The PDK used here is ASAP7 with modified .lib files: the timing, capacitance and power values were changed, while the .lef, .gds and wire RC files are unchanged. All results below are for the modified .lib, and differ from what the original PDK gives.

`config.mk`:
```
export PLATFORM = asap7
export DESIGN_NAME = uart_tx
export DESIGN_NICKNAME = d
export VERILOG_FILES = /design/src/rtl/uart_tx.sv
export SDC_FILE = /design/constraint.sdc
export NUM_CORES = 1
export LEC_CHECK = 0
export BUFFER_PORTS_ARGS = -buffer_cell BUFx2_ASAP7_75t_R
export CAP_MARGIN = 15
export CELL_PAD_IN_SITES_DETAIL_PLACEMENT = 1
export CELL_PAD_IN_SITES_GLOBAL_PLACEMENT = 1
export CORE_MARGIN = 1.2
export CORE_UTILIZATION = 50
export CORNER = TC
export DETAILED_ROUTE_END_ITERATION = 16
export PLACE_DENSITY = 0.86
export SYNTH_ARGS = -nofsm -noshare
export SYNTH_HDL_FRONTEND = slang
export SYNTH_SLANG_ARGS = --single-unit
export TC_NLDM_LIB_FILES = /design/modified/asap7sc7p5t_AO_RVT_TT_nldm_211120.lib /design/modified/asap7sc7p5t_INVBUF_RVT_TT_nldm_220122.lib /design/modified/asap7sc7p5t_OA_RVT_TT_nldm_211120.lib /design/modified/asap7sc7p5t_SIMPLE_RVT_TT_nldm_211120.lib /design/modified/asap7sc7p5t_SEQ_RVT_TT_nldm_220123.lib
```
`constraint.sdc`:
```
# times in ps, capacitances in fF
create_clock -name clk -period 514 [get_ports clk]
set_input_delay 51.4 -clock clk [delete_from_list [all_inputs] [get_ports clk]]
set_output_delay 51.4 -clock clk [all_outputs]
set_load 10 [all_outputs]
```
`src/rtl/uart_tx.sv`:
```
// -----------------------------------------------------------------------------
// uart_tx
//
// Serial transmitter for the UART link. Accepts a parallel word through a
// ready/start handshake and serialises it as: start bit (0), data LSB first,
// optional even-parity bit, stop bit (1). Every bit is held for CLKS_PER_BIT
// system clocks.
//
// Parameters
//   CLKS_PER_BIT  system clocks per serial bit (2..65535)
//   DATA_WIDTH    data bits per frame (5..9)
//   PARITY_EN     1 inserts an even-parity bit after the last data bit
//
// Ports
//   clk         in   system clock, rising edge
//   n_rst       in   asynchronous active-low reset
//   tx_data     in   word to send, sampled only on an accepted start
//   tx_start    in   send request, accepted when tx_ready=1 at a rising edge
//   tx_ready    out  idle, able to accept tx_start
//   tx_busy     out  frame in progress (inverse of tx_ready)
//   tx_done     out  one-cycle pulse after the stop bit completes
//   serial_out  out  registered serial line, idles high
// -----------------------------------------------------------------------------
module uart_tx #(
   parameter int CLKS_PER_BIT = 10,
   parameter int DATA_WIDTH   = 8,
   parameter bit PARITY_EN    = 1'b0
) (
   input  logic                  clk,
   input  logic                  n_rst,
   input  logic [DATA_WIDTH-1:0] tx_data,
   input  logic                  tx_start,
   output logic                  tx_ready,
   output logic                  tx_busy,
   output logic                  tx_done,
   output logic                  serial_out
);

   localparam int TIMER_W = (CLKS_PER_BIT > 1) ? $clog2(CLKS_PER_BIT) : 1;
   localparam int CNT_W   = $clog2(DATA_WIDTH + 1);

   localparam logic [TIMER_W-1:0] TIMER_LAST = TIMER_W'(CLKS_PER_BIT - 1);
   localparam logic [CNT_W-1:0]   CNT_LAST   = CNT_W'(DATA_WIDTH - 1);

   localparam logic [2:0] IDLE   = 3'd0;
   localparam logic [2:0] START  = 3'd1;
   localparam logic [2:0] DATA   = 3'd2;
   localparam logic [2:0] PARITY = 3'd3;
   localparam logic [2:0] STOP   = 3'd4;

   logic [2:0]            state;
   logic [DATA_WIDTH-1:0] shift_reg;
   logic [TIMER_W-1:0]    bit_timer;
   logic [CNT_W-1:0]      bit_cnt;
   logic                  parity_acc;   // running XOR of data bits already sent
   logic                  bit_expired;

   assign bit_expired = (bit_timer == TIMER_LAST);

   // Handshake flags decode the state register only, so no input reaches an
   // output combinationally.
   assign tx_ready = (state == IDLE);
   assign tx_busy  = ~tx_ready;

   always_ff @(posedge clk or negedge n_rst) begin
      if (!n_rst) begin
         state      <= IDLE;
         shift_reg  <= '0;
         bit_timer  <= '0;
         bit_cnt    <= '0;
         parity_acc <= 1'b0;
         serial_out <= 1'b1;
         tx_done    <= 1'b0;
      end else begin
         // NOTE: non-blocking assignments throughout, so every branch below
         // reads the pre-edge value of shift_reg/parity_acc/bit_cnt.
         tx_done <= 1'b0;

         case (state)
            IDLE: begin
               serial_out <= 1'b1;
               bit_timer  <= '0;
               if (tx_start) begin
                  shift_reg  <= tx_data;
                  bit_cnt    <= '0;
                  parity_acc <= 1'b0;
                  serial_out <= 1'b0;
                  state      <= START;
               end
            end

            START: begin
               if (bit_expired) begin
                  bit_timer  <= '0;
                  serial_out <= shift_reg[0];
                  state      <= DATA;
               end else begin
                  bit_timer <= bit_timer + TIMER_W'(1);
               end
            end

            DATA: begin
               if (bit_expired) begin
                  bit_timer  <= '0;
                  shift_reg  <= {1'b0, shift_reg[DATA_WIDTH-1:1]};
                  parity_acc <= parity_acc ^ shift_reg[0];
                  bit_cnt    <= bit_cnt + CNT_W'(1);
                  if (bit_cnt == CNT_LAST) begin
                     if (PARITY_EN) begin
                        // Fold in the last data bit, which is still in shift_reg[0].
                        serial_out <= parity_acc ^ shift_reg[0];
                        state      <= PARITY;
                     end else begin
                        serial_out <= 1'b1;
                        state      <= STOP;
                     end
                  end else begin
                     // shift_reg has not moved yet, so the next bit sits at [1].
                     serial_out <= shift_reg[1];
                  end
               end else begin
                  bit_timer <= bit_timer + TIMER_W'(1);
               end
            end

            PARITY: begin
               if (bit_expired) begin
                  bit_timer  <= '0;
                  serial_out <= 1'b1;
                  state      <= STOP;
               end else begin
                  bit_timer <= bit_timer + TIMER_W'(1);
               end
            end

            STOP: begin
               if (bit_expired) begin
                  bit_timer <= '0;
                  tx_done   <= 1'b1;
                  state     <= IDLE;
               end else begin
                  bit_timer <= bit_timer + TIMER_W'(1);
               end
            end

            default: begin
               bit_timer  <= '0;
               serial_out <= 1'b1;
               state      <= IDLE;
            end
         endcase
      end
   end

endmodule
```
`asap7_excerpts/config.mk`:
```
# Excerpt of asap7/config.mk
# A value set with ?= is a default, which the design's own settings replace.
export DONT_USE_CELLS          = *x1p*_ASAP7* *xp*_ASAP7*
export DONT_USE_CELLS          += SDF* ICG*
export IO_PLACER_H             ?= M4
export IO_PLACER_V             ?= M5
export PLACE_DENSITY ?= 0.60
export MIN_ROUTING_LAYER       ?= M2
export MIN_CLK_ROUTING_LAYER   ?= M4
export MAX_ROUTING_LAYER       ?= M7
```
`asap7_excerpts/tech.lef`:
```
# Excerpt of asap7/lef/asap7_tech_1x_201209.lef
LAYER M2
  TYPE ROUTING ;
  DIRECTION HORIZONTAL ;
  WIDTH 0.018 ;
  PITCH 0.045 0.036 ;
END M2
LAYER M3
  TYPE ROUTING ;
  DIRECTION VERTICAL ;
  PITCH 0.036 ;
  WIDTH 0.018 ;
END M3
LAYER M4
  TYPE ROUTING ;
  DIRECTION HORIZONTAL ;
  PITCH 0.048 ;
  WIDTH 0.024 ;
END M4
LAYER M5
  TYPE ROUTING ;
  DIRECTION VERTICAL ;
  PITCH 0.048 ;
  WIDTH 0.024 ;
END M5
LAYER M6
  TYPE ROUTING ;
  DIRECTION HORIZONTAL ;
  PITCH 0.064 ;
  WIDTH 0.032 ;
END M6
LAYER M7
  TYPE ROUTING ;
  DIRECTION VERTICAL ;
  PITCH 0.064 ;
  WIDTH 0.032 ;
  TYPE ROUTING ;
  DIRECTION VERTICAL ;
END M7
# Excerpt of asap7/lef/asap7sc7p5t_28_R_1x_220121a.lef
SITE asap7sc7p5t
  CLASS CORE ;
  SIZE 0.054 BY 0.270 ;
END asap7sc7p5t
```
`asap7_excerpts/setRC.tcl`:
```
# Excerpt of asap7/setRC.tcl
# kohm/um and fF/um, for estimates until the routed wires are extracted.
set_layer_rc -layer M2 -resistance 4.62311E-02 -capacitance 1.84542E-01
set_layer_rc -layer M3 -resistance 3.63251E-02 -capacitance 1.53955E-01
set_layer_rc -layer M4 -resistance 2.03083E-02 -capacitance 1.89434E-01
set_layer_rc -layer M5 -resistance 1.93005E-02 -capacitance 1.71593E-01
set_layer_rc -layer M6 -resistance 1.18619E-02 -capacitance 1.76146E-01
set_layer_rc -layer M7 -resistance 1.25311E-02 -capacitance 1.47030E-01
set_wire_rc -signal -resistance 3.23151E-02 -capacitance 1.73323E-01
set_wire_rc -clock -resistance 5.13971E-02 -capacitance 1.44549E-01
```
`asap7_excerpts/modified/cells.lib`:
```
/* modified .lib (not the original values) */
/* An excerpt, not the whole library; the values are the modified ones that the flow read. Cells:
   for some kinds of gate, the type with the most total area after synthesis (run 1). Some cells of
   the worst setup path after layout (run 1) are included. Some of that path's arcs have their delay
   table, with only the index points near the path's slews and loads. Further tables are examples,
   with their first few index points only. Units and nominal conditions, the same in each file, are
   given once. Other cells, attributes and tables are omitted. */
/* /design/modified/asap7sc7p5t_AO_RVT_TT_nldm_211120.lib (modified) */
library (asap7sc7p5t_AO_RVT_TT_nldm_211120) {
  delay_model : table_lookup;
  capacitive_load_unit (1,ff);
  leakage_power_unit : "1pW";
  time_unit : "1ps";
  voltage_unit : "1V";
  input_threshold_pct_fall : 50;
  input_threshold_pct_rise : 50;
  nom_voltage : 0.7;
  output_threshold_pct_fall : 50;
  output_threshold_pct_rise : 50;
  slew_lower_threshold_pct_fall : 10;
  slew_lower_threshold_pct_rise : 10;
  slew_upper_threshold_pct_fall : 90;
  slew_upper_threshold_pct_rise : 90;
  lu_table_template (delay_template_7x7_x1) {
    variable_1 : input_net_transition;
    variable_2 : total_output_net_capacitance;
  }
  cell (AO21x1_ASAP7_75t_R) {
    area : 0.08748;
    leakage_power () {
      value : 171.08;
    }
    pin (Y) {
      direction : output;
      function : "(A1 * A2) + (B)";
      timing () {
        related_pin : "A1";
        timing_sense : positive_unate;
        timing_type : combinational;
        cell_rise (delay_template_7x7_x1) {
          index_1 ("5, 10");
          index_2 ("0.72, 1.44");
          values ( \
            "20.3625, 24.3591", \
            "21.7155, 25.7102" \
          );
        }
      }
    }
    pin (A1) {
      direction : input;
      capacitance : 0.611627;
    }
    pin (A2) {
      direction : input;
      capacitance : 0.627022;
    }
    pin (B) {
      direction : input;
      capacitance : 0.627811;
    }
  }
}
/* /design/modified/asap7sc7p5t_INVBUF_RVT_TT_nldm_220122.lib (modified) */
library (asap7sc7p5t_INVBUF_RVT_TT_nldm_211120) {
  lu_table_template (delay_template_7x7_x1) {
    variable_1 : input_net_transition;
    variable_2 : total_output_net_capacitance;
  }
  cell (BUFx2_ASAP7_75t_R) {
    area : 0.0729;
    pin (Y) {
      direction : output;
      function : "A";
      timing () {
        related_pin : "A";
        timing_sense : positive_unate;
        timing_type : combinational;
        cell_fall (delay_template_7x7_x1) {
          index_1 ("20, 40");
          index_2 ("5.76, 11.52");
          values ( \
            "44.5015, 58.0967", \
            "53.8009, 67.3085" \
          );
        }
      }
    }
    pin (A) {
      direction : input;
      capacitance : 0.683877;
    }
  }
  cell (BUFx6f_ASAP7_75t_R) {
    area : 0.1458;
    leakage_power () {
      value : 532.054;
    }
    pin (Y) {
      direction : output;
      function : "A";
    }
    pin (A) {
      direction : input;
      capacitance : 1.53967;
    }
  }
  cell (INVx1_ASAP7_75t_R) {
    area : 0.04374;
    leakage_power () {
      value : 60.3674;
    }
    pin (Y) {
      direction : output;
      function : "!A";
      timing () {
        related_pin : "A";
        timing_sense : negative_unate;
        timing_type : combinational;
        cell_fall (delay_template_7x7_x1) {
          index_1 ("40, 80");
          index_2 ("0.72, 1.44");
          values ( \
            "16.8516, 22.6347", \
            "22.044, 30.1217" \
          );
        }
      }
    }
    pin (A) {
      direction : input;
      capacitance : 0.768711;
    }
  }
}
/* /design/modified/asap7sc7p5t_OA_RVT_TT_nldm_211120.lib (modified) */
library (asap7sc7p5t_OA_RVT_TT_nldm_211120) {
  lu_table_template (delay_template_7x7_x1) {
    variable_1 : input_net_transition;
    variable_2 : total_output_net_capacitance;
  }
  power_lut_template (power_template_7x7_x1) {
    variable_1 : input_transition_time;
    variable_2 : total_output_net_capacitance;
  }
  cell (OA21x2_ASAP7_75t_R) {
    area : 0.10206;
    leakage_power () {
      value : 174.266;
    }
    pin (Y) {
      direction : output;
      function : "(A1 * B) + (A2 * B)";
      timing () {
        related_pin : "A1";
        timing_sense : positive_unate;
        timing_type : combinational;
        cell_rise (delay_template_7x7_x1) {
          index_1 ("5, 10, 20");
          index_2 ("1.44, 2.88");
          values ( \
            "34.9179, 41.0231", \
            "37.4357, 43.5367", \
            "42.9156, 48.924" \
          );
        }
      }
      internal_power () {
        related_pin : "B";
        when : "(!A1 * A2)";
        rise_power (power_template_7x7_x1) {
          index_1 ("5, 10, 20");
          index_2 ("1.44, 2.88");
          values ( \
            "0.173348, 0.181725", \
            "0.169653, 0.177777", \
            "0.165476, 0.169238" \
          );
        }
      }
    }
    pin (A1) {
      direction : input;
      capacitance : 0.73773;
    }
    pin (A2) {
      direction : input;
      capacitance : 0.777905;
    }
    pin (B) {
      direction : input;
      capacitance : 0.76163;
    }
  }
}
/* /design/modified/asap7sc7p5t_SIMPLE_RVT_TT_nldm_211120.lib (modified) */
library (asap7sc7p5t_SIMPLE_RVT_TT_nldm_211120) {
  lu_table_template (delay_template_7x7_x1) {
    variable_1 : input_net_transition;
    variable_2 : total_output_net_capacitance;
  }
  power_lut_template (power_template_7x7_x1) {
    variable_1 : input_transition_time;
    variable_2 : total_output_net_capacitance;
  }
  cell (AND3x1_ASAP7_75t_R) {
    area : 0.08748;
    leakage_power () {
      value : 135.018;
    }
    pin (Y) {
      direction : output;
      function : "(A * B * C)";
      timing () {
        related_pin : "B";
        timing_sense : positive_unate;
        timing_type : combinational;
        cell_rise (delay_template_7x7_x1) {
          index_1 ("80, 160");
          index_2 ("2.88, 5.76");
          values ( \
            "69.9425, 88.0392", \
            "82.3851, 100.599" \
          );
        }
      }
    }
    pin (A) {
      direction : input;
      capacitance : 0.825657;
    }
    pin (B) {
      direction : input;
      capacitance : 0.774221;
    }
    pin (C) {
      direction : input;
      capacitance : 0.773206;
    }
  }
  cell (NAND2x1_ASAP7_75t_R) {
    area : 0.08748;
    leakage_power () {
      value : 96.7096;
    }
    pin (Y) {
      direction : output;
      function : "(!A) + (!B)";
      timing () {
        related_pin : "A";
        timing_sense : negative_unate;
        timing_type : combinational;
        cell_rise (delay_template_7x7_x1) {
          index_1 ("5, 10, 20");
          index_2 ("0.72, 1.44");
          values ( \
            "15.6694, 20.1454", \
            "18.2597, 22.8825", \
            "23.7836, 28.3193" \
          );
        }
      }
      internal_power () {
        related_pin : "B";
        rise_power (power_template_7x7_x1) {
          index_1 ("5, 10");
          index_2 ("0.72, 1.44, 2.88");
          values ( \
            "0.153177, 0.15927, 0.164205", \
            "0.147151, 0.151925, 0.157447" \
          );
        }
      }
    }
    pin (A) {
      direction : input;
      capacitance : 1.04959;
    }
    pin (B) {
      direction : input;
      capacitance : 1.04975;
    }
  }
  cell (NOR2x1_ASAP7_75t_R) {
    area : 0.08748;
    leakage_power () {
      value : 128.839;
    }
    pin (Y) {
      direction : output;
      function : "(!A * !B)";
      timing () {
        related_pin : "A";
        timing_sense : negative_unate;
        timing_type : combinational;
        cell_rise (delay_template_7x7_x1) {
          index_1 ("5, 10");
          index_2 ("0.72, 1.44");
          values ( \
            "9.68598, 12.614", \
            "11.2552, 14.2064" \
          );
        }
      }
    }
    pin (A) {
      direction : input;
      capacitance : 1.1816;
    }
    pin (B) {
      direction : input;
      capacitance : 1.20027;
    }
  }
  cell (OR3x1_ASAP7_75t_R) {
    area : 0.08748;
    leakage_power () {
      value : 101.75;
    }
    pin (Y) {
      direction : output;
      function : "(A) + (B) + (C)";
      timing () {
        related_pin : "A";
        timing_sense : positive_unate;
        timing_type : combinational;
        cell_rise (delay_template_7x7_x1) {
          index_1 ("5, 10");
          index_2 ("0.72, 1.44, 2.88");
          values ( \
            "15.8326, 19.4743, 26.395", \
            "17.8267, 21.4615, 28.3932" \
          );
        }
      }
    }
    pin (A) {
      direction : input;
      capacitance : 0.644745;
    }
    pin (B) {
      direction : input;
      capacitance : 0.602838;
    }
    pin (C) {
      direction : input;
      capacitance : 0.603149;
    }
  }
  cell (TIEHIx1_ASAP7_75t_R) {
    area : 0.04374;
    leakage_power () {
      value : 1.27141;
    }
    pin (H) {
      direction : output;
      function : "1";
    }
  }
  cell (XNOR2x2_ASAP7_75t_R) {
    area : 0.16038;
    leakage_power () {
      value : 435.228;
    }
    pin (Y) {
      direction : output;
      function : "(A * B) + (!A * !B)";
      timing () {
        related_pin : "A";
        timing_sense : positive_unate;
        timing_type : combinational;
        when : "B";
        cell_rise (delay_template_7x7_x1) {
          index_1 ("5, 10, 20");
          index_2 ("1.44, 2.88");
          values ( \
            "29.2708, 34.2107", \
            "30.8141, 35.7533", \
            "33.8191, 38.7419" \
          );
        }
      }
    }
    pin (A) {
      direction : input;
      capacitance : 1.25472;
    }
    pin (B) {
      direction : input;
      capacitance : 1.21305;
    }
  }
}
/* /design/modified/asap7sc7p5t_SEQ_RVT_TT_nldm_220123.lib (modified) */
library (asap7sc7p5t_SEQ_RVT_TT_nldm_220123) {
  lu_table_template (delay_template_7x7) {
    variable_1 : input_net_transition;
    variable_2 : total_output_net_capacitance;
  }
  power_lut_template (passive_power_template_7x1) {
    variable_1 : input_transition_time;
  }
  cell (DFFASRHQNx1_ASAP7_75t_R) {
    area : 0.37908;
    leakage_power () {
      value : 554.026;
    }
    pin (QN) {
      direction : output;
      function : "IQN";
      timing () {
        related_pin : "CLK";
        timing_sense : non_unate;
        timing_type : rising_edge;
        cell_rise (delay_template_7x7) {
          index_1 ("20, 40, 80, 160");
          index_2 ("5.76, 11.52, 23.04");
          values ( \
            "89.2488, 115.006, 163.604", \
            "95.1616, 120.893, 169.657", \
            "103.538, 129.288, 178.021", \
            "114.919, 140.617, 189.355" \
          );
        }
      }
    }
    pin (CLK) {
      direction : input;
      capacitance : 0.685091;
      internal_power () {
        when : "(!D * !RESETN * !SETN * !QN)";
        rise_power (passive_power_template_7x1) {
          index_1 ("5, 10, 20");
          values ( \
            "0.331097, 0.327494, 0.321443" \
          );
        }
      }
    }
    pin (D) {
      direction : input;
      capacitance : 0.831285;
    }
    pin (RESETN) {
      direction : input;
      capacitance : 1.09489;
    }
    pin (SETN) {
      direction : input;
      capacitance : 1.59759;
    }
    ff (IQN,IQNN) {
      clear : "!SETN";
      clocked_on : "CLK";
      next_state : "!D";
      preset : "!RESETN";
    }
  }
}
```
Results with the modified .lib:
# [Yosys cells after proc, flatten, opt, wreduce, memory -nomap -nowiden]
# Cells that the tools add are included.
# W data, S select, Z words.
[classes] n_eq_ne=12 n_mul=0 shift=0 order_cmp=0 n_mux=23 n_reduce_logical=6 div=0 n_addsub=2 bitwise_logic=2
[ops] operator="$mux W3" count=6
[ops] operator="$mux W4" count=4
[ops] operator="$mux W8" count=2
[ops] operator="$pmux W8 S2" count=1
[ops] operator="$pmux W3 S5" count=1
[ops] operator="$ne A2 B2 Y1 const B" count=6
[ops] operator="$add A4 B1 Y4 const B" count=2
[ops] operator="$pmux W4 S2" count=1
[ops] operator="$mux W1" count=7
[ops] operator="$eq A3 B2 Y1 const B" count=2
[ops] operator="$reduce_and A6 Y1" count=1
[ops] operator="$pmux W1 S5" count=1
[ops] operator="$eq A4 B3 Y1 const B" count=1
[ops] operator="$eq A4 B4 Y1 const B" count=1
[ops] operator="$reduce_and A4 Y1" count=1
[ops] operator="$reduce_or A4 Y1" count=1
[ops] operator="$eq A3 B1 Y1 const B" count=1
[ops] operator="$eq A3 B3 Y1 const B" count=1
[ops] operator="$logic_not A3 Y1" count=1
[ops] operator="$reduce_and A3 Y1" count=1
[ops] operator="$not A1 Y1" count=2
[ops] operator="$reduce_bool A2 Y1" count=1
[totals] ff_bits=21 mem_bits_ro=0 ramBits=0 n_memories=0 latchBits=0

# [Longest topological paths before layout]
# Gate-level depths: netlist (run 1).
[logic_depth] ltp_word=4 mapped_depth=7 ltp_nobuf=5

# [Worst setup path after synthesis (run 1)]
# OpenSTA, ideal clock, no wires.
[synth_path] path_type="reg-to-output" start="register state[1]" end="output port tx_busy" arrival_time_ps=354.1 required_ps=462.6 setup_slack_ps=108.5 stages_incl_launch_ff=4 path_cell_list="DFFASRHQNx1 -> BUFx3 -> AND3x1 -> INVx1"
[synth_via] elab_chain_cells=2
[synth_lines] element="start, declared" line_no="51" rtl="logic [2:0] state;"
[synth_lines] element="start signal, assigned" line_no="67" rtl="state <= IDLE;"
[synth_lines] element="start signal, assigned" line_no="88" rtl="state <= START;"
[synth_lines] element="start signal, assigned" line_no="96" rtl="state <= DATA;"
[synth_lines] element="$logic_not A3 Y1" line_no="62" rtl="assign tx_ready = (state == IDLE);"
[synth_lines] element="via tx_ready" line_no="33" rtl="output logic tx_ready,"
[synth_lines] element="$not A1 Y1" line_no="63" rtl="assign tx_busy = ~tx_ready;"
[synth_lines] element="end, declared" line_no="34" rtl="output logic tx_busy,"
# The timed path passes the listed nets, and every way through them passes these cells.

# [Worst setup path in the final report (run 1)]
[layout_path] start="register state[1]" end="output port tx_busy"
[layout_via] elab_chain_cells=2
[layout_lines] element="$logic_not A3 Y1" line_no="62"
[layout_lines] element="$not A1 Y1" line_no="63"
# Every way passes these cells.

# [Cells and area after synthesis (run 1), for the excerpt's cell types]
[synth_cell_usage] cell="DFFASRHQNx1" count=21 area_um2=7.961
[synth_cell_usage] cell="OA21x2" count=17 area_um2=1.735
[synth_cell_usage] cell="NAND2x1" count=16 area_um2=1.400
[synth_cell_usage] cell="AND3x1" count=8 area_um2=0.700
[synth_cell_usage] cell="AO21x1" count=7 area_um2=0.612
[synth_cell_usage] cell="INVx1" count=13 area_um2=0.569
[synth_cell_usage] cell="OR3x1" count=4 area_um2=0.350
[synth_cell_usage] cell="BUFx6f" count=2 area_um2=0.292
[synth_cell_usage] cell="NOR2x1" count=3 area_um2=0.262
[synth_cell_usage] cell="XNOR2x2" count=1 area_um2=0.160
[synth_cell_usage] cell="TIEHIx1" count=1 area_um2=0.044
[synth_cell_usage] cell="types not in the excerpt (18)" count=30 area_um2=3.499
[synth_cell_usage] cell="all cells" count=123 area_um2=17.583

# [Worst setup path after layout (run 1), arc by arc]
# With extracted wires. A load is pins plus wire; the timer also models wire resistance, so a delay can differ from the table's value at that load.
[layout_path_start] path_type="reg-to-output" launch_clk_at_ps=77.9
[layout_arcs] cell="DFFASRHQNx1" arc="CLK->QN" edge_in_out="rise->rise" input_wire_delay_ps=0.0 in_slew_ps=69.0 fanout=12 load_fF=11.56 arc_delay_ps=126.8 out_arrival_ps=204.6
[layout_arcs] cell="AND3x1" arc="B->Y" edge_in_out="rise->rise" input_wire_delay_ps=0.5 in_slew_ps=122.7 fanout=5 load_fF=4.77 arc_delay_ps=88.2 out_arrival_ps=293.3
[layout_arcs] cell="INVx1" arc="A->Y" edge_in_out="rise->fall" input_wire_delay_ps=0.7 in_slew_ps=75.3 fanout=1 load_fF=0.77 arc_delay_ps=21.9 out_arrival_ps=315.9
[layout_arcs] cell="BUFx2" arc="A->Y" edge_in_out="fall->fall" input_wire_delay_ps=0.1 in_slew_ps=25.4 fanout=1 load_fF=10.19 arc_delay_ps=56.8 out_arrival_ps=372.8
[layout_capture] arrival_time_ps=373.8 required_ps=462.6 setup_slack_ps=88.8

Results with the modified .lib:
==> results of run 1 <==
cells in the final DEF (no fill, tap or decap), drive strengths merged:
cell type	n
AND4	1
OR4	1
XNOR2	1
AO22	2
OAI21	2
AND2	3
AOI22	1
NOR2	4
AO21	8
AND3	8
XOR2	1
DFFASRHQN	21
BUF	19
OR2	1
NAND2	18
TIEHI	21
OA211	1
OR5	2
AO32	5
INV	16
OR3	4
OA21	17
synthesized netlist by cell type (2+ instances only):
cell type	count
INVx2	2
AO22x1	2
BUFx6f	2
NAND2x2	2
AO21x1	7
NAND2x1	16
OR5x1	2
OA21x2	17
AO32x1	5
AND3x1	8
INVx1	13
NOR2x1	3
DFFASRHQNx1	21
BUFx3	2
OR3x1	4
AND2x2	3
OAI21x1	2
final timing paths:
| path | from | end | slack [ps] |
|---|---|---|---|
| worst max register to register | state[1]$_DFFE_PN0P_ | bit_cnt[2]$_DFFE_PN0P_ | 118 |
| worst max-delay path | state[1]$_DFFE_PN0P_ | tx_busy | 89 |
| worst min-delay path | n_rst | shift_reg[1]$_DFFE_PN0P_ | 1 |
| max in group asynchronous | n_rst | serial_out$_DFFE_PN1P_ | 432 |
| worst min register to register | shift_reg[7]$_DFFE_PN0P_ | shift_reg[7]$_DFFE_PN0P_ | 84 |
| min in group clk | tx_start | bit_cnt[1]$_DFFE_PN0P_ | 14 |
final cells by class:
| class | instances | share of cell area (%) |
|---|---|---|
| clock buffer | 3 | 1.078 |
| sequential | 21 | 39.22 |
| tap | 42 | 6.034 |
| inverter | 15 | 3.376 |
| multi-input combinational | 80 | 39.66 |
| timing repair buffer | 16 | 5.747 |
| clock inverter | 1 | 0.3592 |
| tie | 21 | 4.526 |
through the flow:
step                      setup slack, ps  hold slack, ps
after global placement              139.7           83.42
after detailed placement            136.5           84.66
after floorplan                     108.5           23.13
after global routing                73.14          0.5258
final                               88.81           1.203
after CTS                           89.51           2.750
repair_timing:
action                    CTS  global route
hold endpoints to repair    2             0
gates resized for setup     0             0
hold buffers                2             0
worst reg2reg max path: cells and delay by family (launching register included):
kind | cells | stage delay [ps]
simple gates | 3 | 173
flops | 1 | 126
compound gates | 1 | 75
layer usage:
| metal | part of all wire, % | global-route usage [%] | vias up |
|---|---|---|---|
| M6 | 0 | 0 | 0 |
| M5 | 3.1 | 2.365 | 0 |
| M7 | 0 | 0 | - |
| M3 | 51 | 12.54 | 62 |
| M2 | 37 | 13.48 | 701 |
| M1 | - | - | 465 |
| M4 | 7.7 | 1.320 | 14 |
cells by family after synthesis:
group                  Yosys count  share of synthesized area (%)
other                            1                         0.2488
flip-flops                      21                          45.27
AO/OA/AOI/OAI                   36                          21.56
AND/OR/NAND/NOR                 42                          22.39
buffers and inverters           21                          8.706
XOR/XNOR                         2                          1.824
power by group through the flow:
| stage | combinational, uW | sequential, uW | clock [uW] |
|---|---|---|---|
| 2_1_floorplan | 110 | 107 | 0 |
| 3_3_place_gp | 108 | 114 | 0 |
| 3_5_place_dp | 110 | 115 | 0 |
| 4_1_cts | 111 | 113 | 28.3 |
| 5_1_grt | 115 | 115 | 30.1 |
| 6_report | 110 | 113 | 27.9 |
==> results.md, run 1 <==
- The post-route netlist has 31.85% of its cells at a drive strength greater than 1.
- The internal portion of the total power is 142.5 uW.
- The critical path goes through AND3x1 > INVx1 > BUFx2.
- The final core utilization is 60.81%.
- Setup repair after global routing left no endpoint under its margin.
- The count of clock tree sinks is 21.
- The power density over the cells is 12370 nW/um^2.
- The detail-routed via count per cell is 6.241.
- The number of global-route vias before repair was 1139.
- Synthesis instantiated 29 different standard cells from the library.
- The share of total power dissipated in sequential elements is about 45%.
- The area growth from synthesis to layout is 15.43%.
- The fmax is 2.352 GHz.
- The relative max-transition margin is 44.10%.
- Between clock sinks in the finished design, the worst skew comes to ~8.5 ps.
- The post-route clock period utilization is 82.72%.
- The routed layout has 1242 vias.
- The die extent in y is 8.330 um.
- By startpoint and endpoint, the worst setup path is classified as reg2out.
- The maximum level of the CTS H-tree is 1.
- The die covers approximately 69 sq um.
- The area fraction of the dominant cell type after synthesis is 45.27%.
- The clock insertion delay at the later pin of the skew report is slightly below 80 ps.
- The detailed router's first-iteration violation count is 33.
- After detailed routing, the number of remaining DRC violations is 0.
- By area the synthesized netlist is led by DFFASRHQNx1 45%, OA21x2 9.9%, NAND2x1 8.0%.
- The startpoint type of the worst setup path is a flip-flop.
- The category of the worst setup path capture point is an output pin.
- In the final layout, the multi-input gates occupy slightly above 8 sq um.
- Wire segments on M3 add up to 166 um in the final route.
- For this configuration, the core starts out at a cell density of between 50% and 60%.
- The number of instances in the synthesized netlist is roughly 120.
- The clock network accounts for between 10% and 20% of the total power.
- The reported leakage power is roughly 0.018 uW.
- The TritonCTS clock tree is done.
- Measured in cells, the most critical reg-to-reg path has a length of 4.
- Fill cells in the final layout number 265.
- The largest single stage delay on the critical path is 127 ps.
- The number of buffer cells added on primary ports is 14.
- For the worst setup path, the data arrival time is 374 ps.
- The total overflow left after global routing is 0.
- The total wire length after detailed routing is 324 um.
- After clock tree synthesis, the clock-pin slew on the worst setup and hold paths is 69 ps.
- The slowest stage of the critical path is the DFFASRHQNx1 cell.
- Setup violations remaining at the end of the flow were counted as 0.
- At the worst endpoint, the required time is 463 ps.
- The number of buffers and inverters on the critical path is 2.
- The final hold violation count came to 0.
- For this run, the number of Yosys warnings is 1.
- The cell area after layout is 20.30 sq um.
- The clock passes through at most 2 buffers.
- The root buffer cell is BUFx2.
- Of all nets on the critical path, the largest fanout is 12.
- The final critical-path required period is 425.2 ps.
- The number of cells on the critical path is 3.
- The placer's final routability congestion estimate is 0.4548.
- The net count of the finished layout is 169.
- The placed instances occupy a cell area of 19.86 sq um.
- The path class of the lowest-slack min-delay path is in2async.
- The area of the placeable core is 33.37 sq um.
- The final cell count without fillers is 199.
- Summing all flip-flop and latch instances after layout gives 7.961 sq um.
- The biggest area contributor in the post-synthesis netlist is DFFASRHQNx1.
- The maximum resistive drop on vdd is ~7.2 mV.
- Summed over all nets, the switching power comes to 108.6 uW.
- The actual transition at the worst max-transition pin is 178.9 ps.
- The total count of max-transition violations in the final report came to 0.
- Of the total power, combinational logic draws 43.9%.
- The flip-flop and latch count after synthesis is 21.
- Max-cap violations in this run came to 0.
- The first global-routing pass estimated 534 um of wire.
- Adding up every negative setup slack in the final design gives 0 ps.
- The category of cells accounting for the largest share of critical-path delay is flip-flops.
- The overall power is 251.1 uW.
- The initialized floorplan defines 21 standard-cell rows.
- The placed instance count is 193.
- The number of I/O pins is 15.
- The length of routed M4 wiring is 25 um.
- The detailed-routing iteration count for the pre-antenna-repair pass is 2.
- The average instance area after synthesis is 0.1430 sq um.
- The detailed router put a total of 121 um of wire on M2.
- The mapped cell area is 17.58 sq um.
- Entering global routing, the biggest net connects 22 pins.
- The floorplan step set the die width to 8.330 um.
- Global routing used 6.072% of the available tracks across all layers.
- The number of setup buffers added after CTS is 0.
- After synthesis, the share of flip-flops with an asynchronous set or reset is 100.0%.
- Among all flip-flop cells after synthesis, the most frequent one is DFFASRHQNx1.
- The wire-length estimate of the detail-placed layout is 243.7 um.
- 0 antenna diodes ended up in the layout.
- The residual antenna-violating net count after detailed routing is 0.
- The sequential area share after synthesis is a little under half.
- The detail-routed net length per standard cell is 1.628 um.
- Net switching is about 43% of the power.
- The TritonCTS buffer count is 3.
- The register with the most flip-flops in the layout has 8 of them.
- The flow ran to the end, and the final reports show no timing, DRC or antenna violations.
Note: power is estimated with default switching activity, not from simulation.
==> run 2: changes to the inputs <==
Settings changed: CORE_UTILIZATION 50 to 42, PLACE_DENSITY 0.86 to 0.77.
Clock period 514 ps to 343 ps, I/O delays scaled along.
Results with the modified .lib:
==> results.md, run 2 (synthesis gave the netlist of run 1 again) <==
- The run finished, with violations left.
- The checks that failed: setup timing.
- In the detailed route, the total length drawn on M3 is 205 um.
- The internal portion of total power is 256.5 uW.
- In the routed design, unresolved DRC markers number 0.
- The worst stage delay on the critical path is 86 ps.
- The arrival time of data at the critical path endpoint is 410 ps.
- The category of cells accounting for the largest share of critical-path delay is simple AND/OR/NAND/NOR gates.
- Leaving out fill and tap cells, the most frequent cells in the layout are 24 x BUFx3, 21 x DFFASRHQNx1, 21 x TIEHIx1, 21 x BUFx2, 17 x OA21x2.
- Setup repair after global routing could not meet its margin everywhere.
- The total wire length after detailed routing is 383 um.
- The share of layout cells above drive strength 1 is between 40% and 50%.
- The sum of buffers and inverters on the critical path is 1.
- The maximum resistive drop on vdd is 5.294 mV.
- For this design the ratio of total power to cell area is 18410 nW/um^2.
- The final layout contains between 200 and 250 nets.
- For this run, the top clock speed supported by timing is between 2 and 3 GHz.
- The total count of max-transition violations in the final report is 0.
- The most common library cell in the layout ignoring fill and taps is BUFx3.
- The residual antenna-violating net count after detailed routing is 0.
- No sink is reached through more buffers than the 2 on the longest clock path.
- Entering global routing, the biggest net connects 16 pins.
- The detailed-routing iteration count for the pre-antenna-repair pass is 2.
- The global-route total usage across every layer is under 10%.
- Setup slack on the worst reg-to-reg path comes out at -13 ps.
- The length of routed M4 wiring is around 21 um.
- The type of the setup path with the least slack is reg2reg.
- Subtracting the final worst setup slack from the clock period gives 355.7 ps.
- Row generation in the floorplan step produced 23 rows.
- The flip-flop count of the largest register after layout is 8.
- Of the total power, the share spent switching nets is between 40% and 50%.
- The detail-routed via count per cell is 5.800.
- The clock network burns 9.7% of the power.
- The worst setup path is launched from a flip-flop.
- The TritonCTS clock tree is done.
- The number of buffer cells added on primary ports is 14.
- The clock transition at the register clock pins on the worst setup and hold paths after CTS is 65 ps.
- The die covers 78.68 sq um.
- The final worst slack is -12.71 ps.
- Across all layers, the routed design uses 1363 vias.
- The smallest hold slack is ~7.5 ps.
- The x dimension of the die is 8.870 um.
- Counting cells, the worst reg-to-reg path comes to 5.
- The initial utilization of the core area, before any placement, comes to 44.06%.
- The setup slack after placement is 5.015 ps.
- The portion of total power attributed to combinational logic is 54.8%.
- The largest fanout on the critical path is 8.
- The total overflow left after global routing is 0.
- After detailed routing, the average wire length per cell comes to 1.630 um.
- Across the run, the number of max-cap violations was 0.
- The number of I/O pins is 15.
- The worst setup path is captured at a flip-flop.
- The clock skew after layout is 7.358 ps.
- The signal on the critical path passes through BUFx3 > OR5x1 > AO21x2 > OR5x1 > NAND2x1.
- On the critical path, the stage with the largest delay is an instance of DFFASRHQNx1.
- Among the stages of the critical path, the cell type that occurs most often is OR5x1.
- The number of filler cells placed in the layout is 299.
- The reported net switching power is 178.4 uW.
- Clock tree synthesis inserted a total of 3 buffers.
- The actual transition at the worst max-transition pin is around 82 ps.
- The post-route clock period utilization is 103.7%.
- The final hold violation count is 0.
- At the end of routability-driven placement, the weighted congestion stood at 0.4747.
- The part of the total power dissipated in sequential elements is between 30% and 40%.
- The reported leakage power is ~0.025 uW.
- The first global-routing pass estimated around 630 um of wire.
- The area overhead of the layout relative to synthesis is 34.33%.
- The final-report setup violation count is 4.
- The wire length on M2 is 146 um.
- The clock insertion delay at the later pin of the skew report is 75 ps.
- The maximum level of the CTS H-tree is 1.
- The endpoint required time on the critical path is 397 ps.
- The antenna diode count is 0.
- For this block, the initial DRC count from the detailed router was 16.
- The number of global-route vias before repair came to 1330.
- The area of the placeable core is approximately 40 sq um.
- The count of clock tree sinks is 21.
- The end of the worst register-to-register path is bit_cnt[2]$_DFFE_PN0P_.
- In this run the clock root is driven by a BUFx2.
- The worst register-to-register path begins at state[1]$_DFFE_PN0P_.
- The path class of the lowest-slack min-delay path is in2async.
- Measured along the y axis, the die boundary spans between 8 and 9 um.
- Once detailed placement completed, the half-perimeter wirelength came to 268.6 um.
- The relative max-transition margin is 74.40%.
## run 2: changes by cell type in the layout (fill, tap and decap cells not counted)
cell | before | now
BUFx3 | 0 | 24
BUFx6f | 0 | 4
BUFx2 | 19 | 21
AND3x1 | 8 | 7
AND3x4 | 0 | 1
AO21x2 | 1 | 2
BUFx4f | 0 | 1
INVx1 | 13 | 12
NOR2x1 | 3 | 4
## run 2: final cells by class
class                      instances  area, sq um  share of cell area (%)
inverter                          15       0.7144                   3.025
tap                               46        1.341                   5.679
clock buffer                       4       0.2916                   1.235
tie                               21       0.9185                   3.889
timing repair buffer              46        4.039                   17.10
multi-input combinational         82        8.354                   35.37
sequential                        21        7.961                   33.70
## run 2: per-layer routing
| layer | track usage [%] | share of wire (%) |
|---|---|---|
| M7 | 0 | 0 |
| M3 | 13.31 | 54 |
| M4 | 1.418 | 5.5 |
| M6 | 0 | 0 |
| M5 | 1.697 | 2.3 |
| M2 | 13.61 | 38 |
## run 2: power by group through the flow
| stage | Sequential (uW) | Combinational [uW] | Clock [uW] |
|---|---|---|---|
| after floorplan | 160 | 166 | 0 |
| after global placement | 158 | 195 | 0 |
| after detailed placement | 159 | 199 | 0 |
| after CTS | 156 | 219 | 42.7 |
| after global routing | 157 | 248 | 45.3 |
| final | 155 | 238 | 42.0 |
## run 2: timing repair
action | in CTS | in global routing
resized for setup | 9 | 3
hold buffers | 5 | 0
setup buffers | 6 | 10
endpoints found under the hold margin | 12 | 0
endpoints found under the setup margin | 3 | 11
pin swaps | 3 | 5
cloned | 1 | 1
## run 2: worst max-delay path by stage
stage	cells after the start	slack, ps	end	startpoint
global placement	5	10	bit_cnt[2]$_DFFE_PN0P_	bit_timer[1]$_DFF_PN0_
floorplan	7	18	shift_reg[5]$_DFFE_PN0P_	state[2]$_DFFE_PN0P_
global route	5	-18	bit_cnt[2]$_DFFE_PN0P_	state[1]$_DFFE_PN0P_
CTS	5	-11	bit_cnt[2]$_DFFE_PN0P_	state[1]$_DFFE_PN0P_
detailed placement	5	5	bit_cnt[2]$_DFFE_PN0P_	bit_timer[1]$_DFF_PN0_
finish	5	-13	bit_cnt[2]$_DFFE_PN0P_	state[1]$_DFFE_PN0P_
## run 2: per-stage QoR
stage / cell area, sq um / std cells / setup TNS (ps) / util, % / power [uW]
global placement: 20.97 / 208 / 0 / 52.54 / 353.2
floorplan: 18.49 / 143 / 0 / - / 325.9
finish: 23.62 / 235 / -28.17 / 59.19 / 435.0
detailed placement: 20.97 / 208 / 0 / 52.54 / 358.1
global route: 23.62 / 235 / -68.18 / 59.19 / 450.4
CTS: 22.60 / 224 / -64.51 / 56.63 / 417.9
## run 2: worst reg2reg max path, stage by stage (launching register included)
cell and delay (ps):
DFFASRHQNx1 86, BUFx3 41, OR5x1 63, AO21x2 56, OR5x1 65, NAND2x1 24
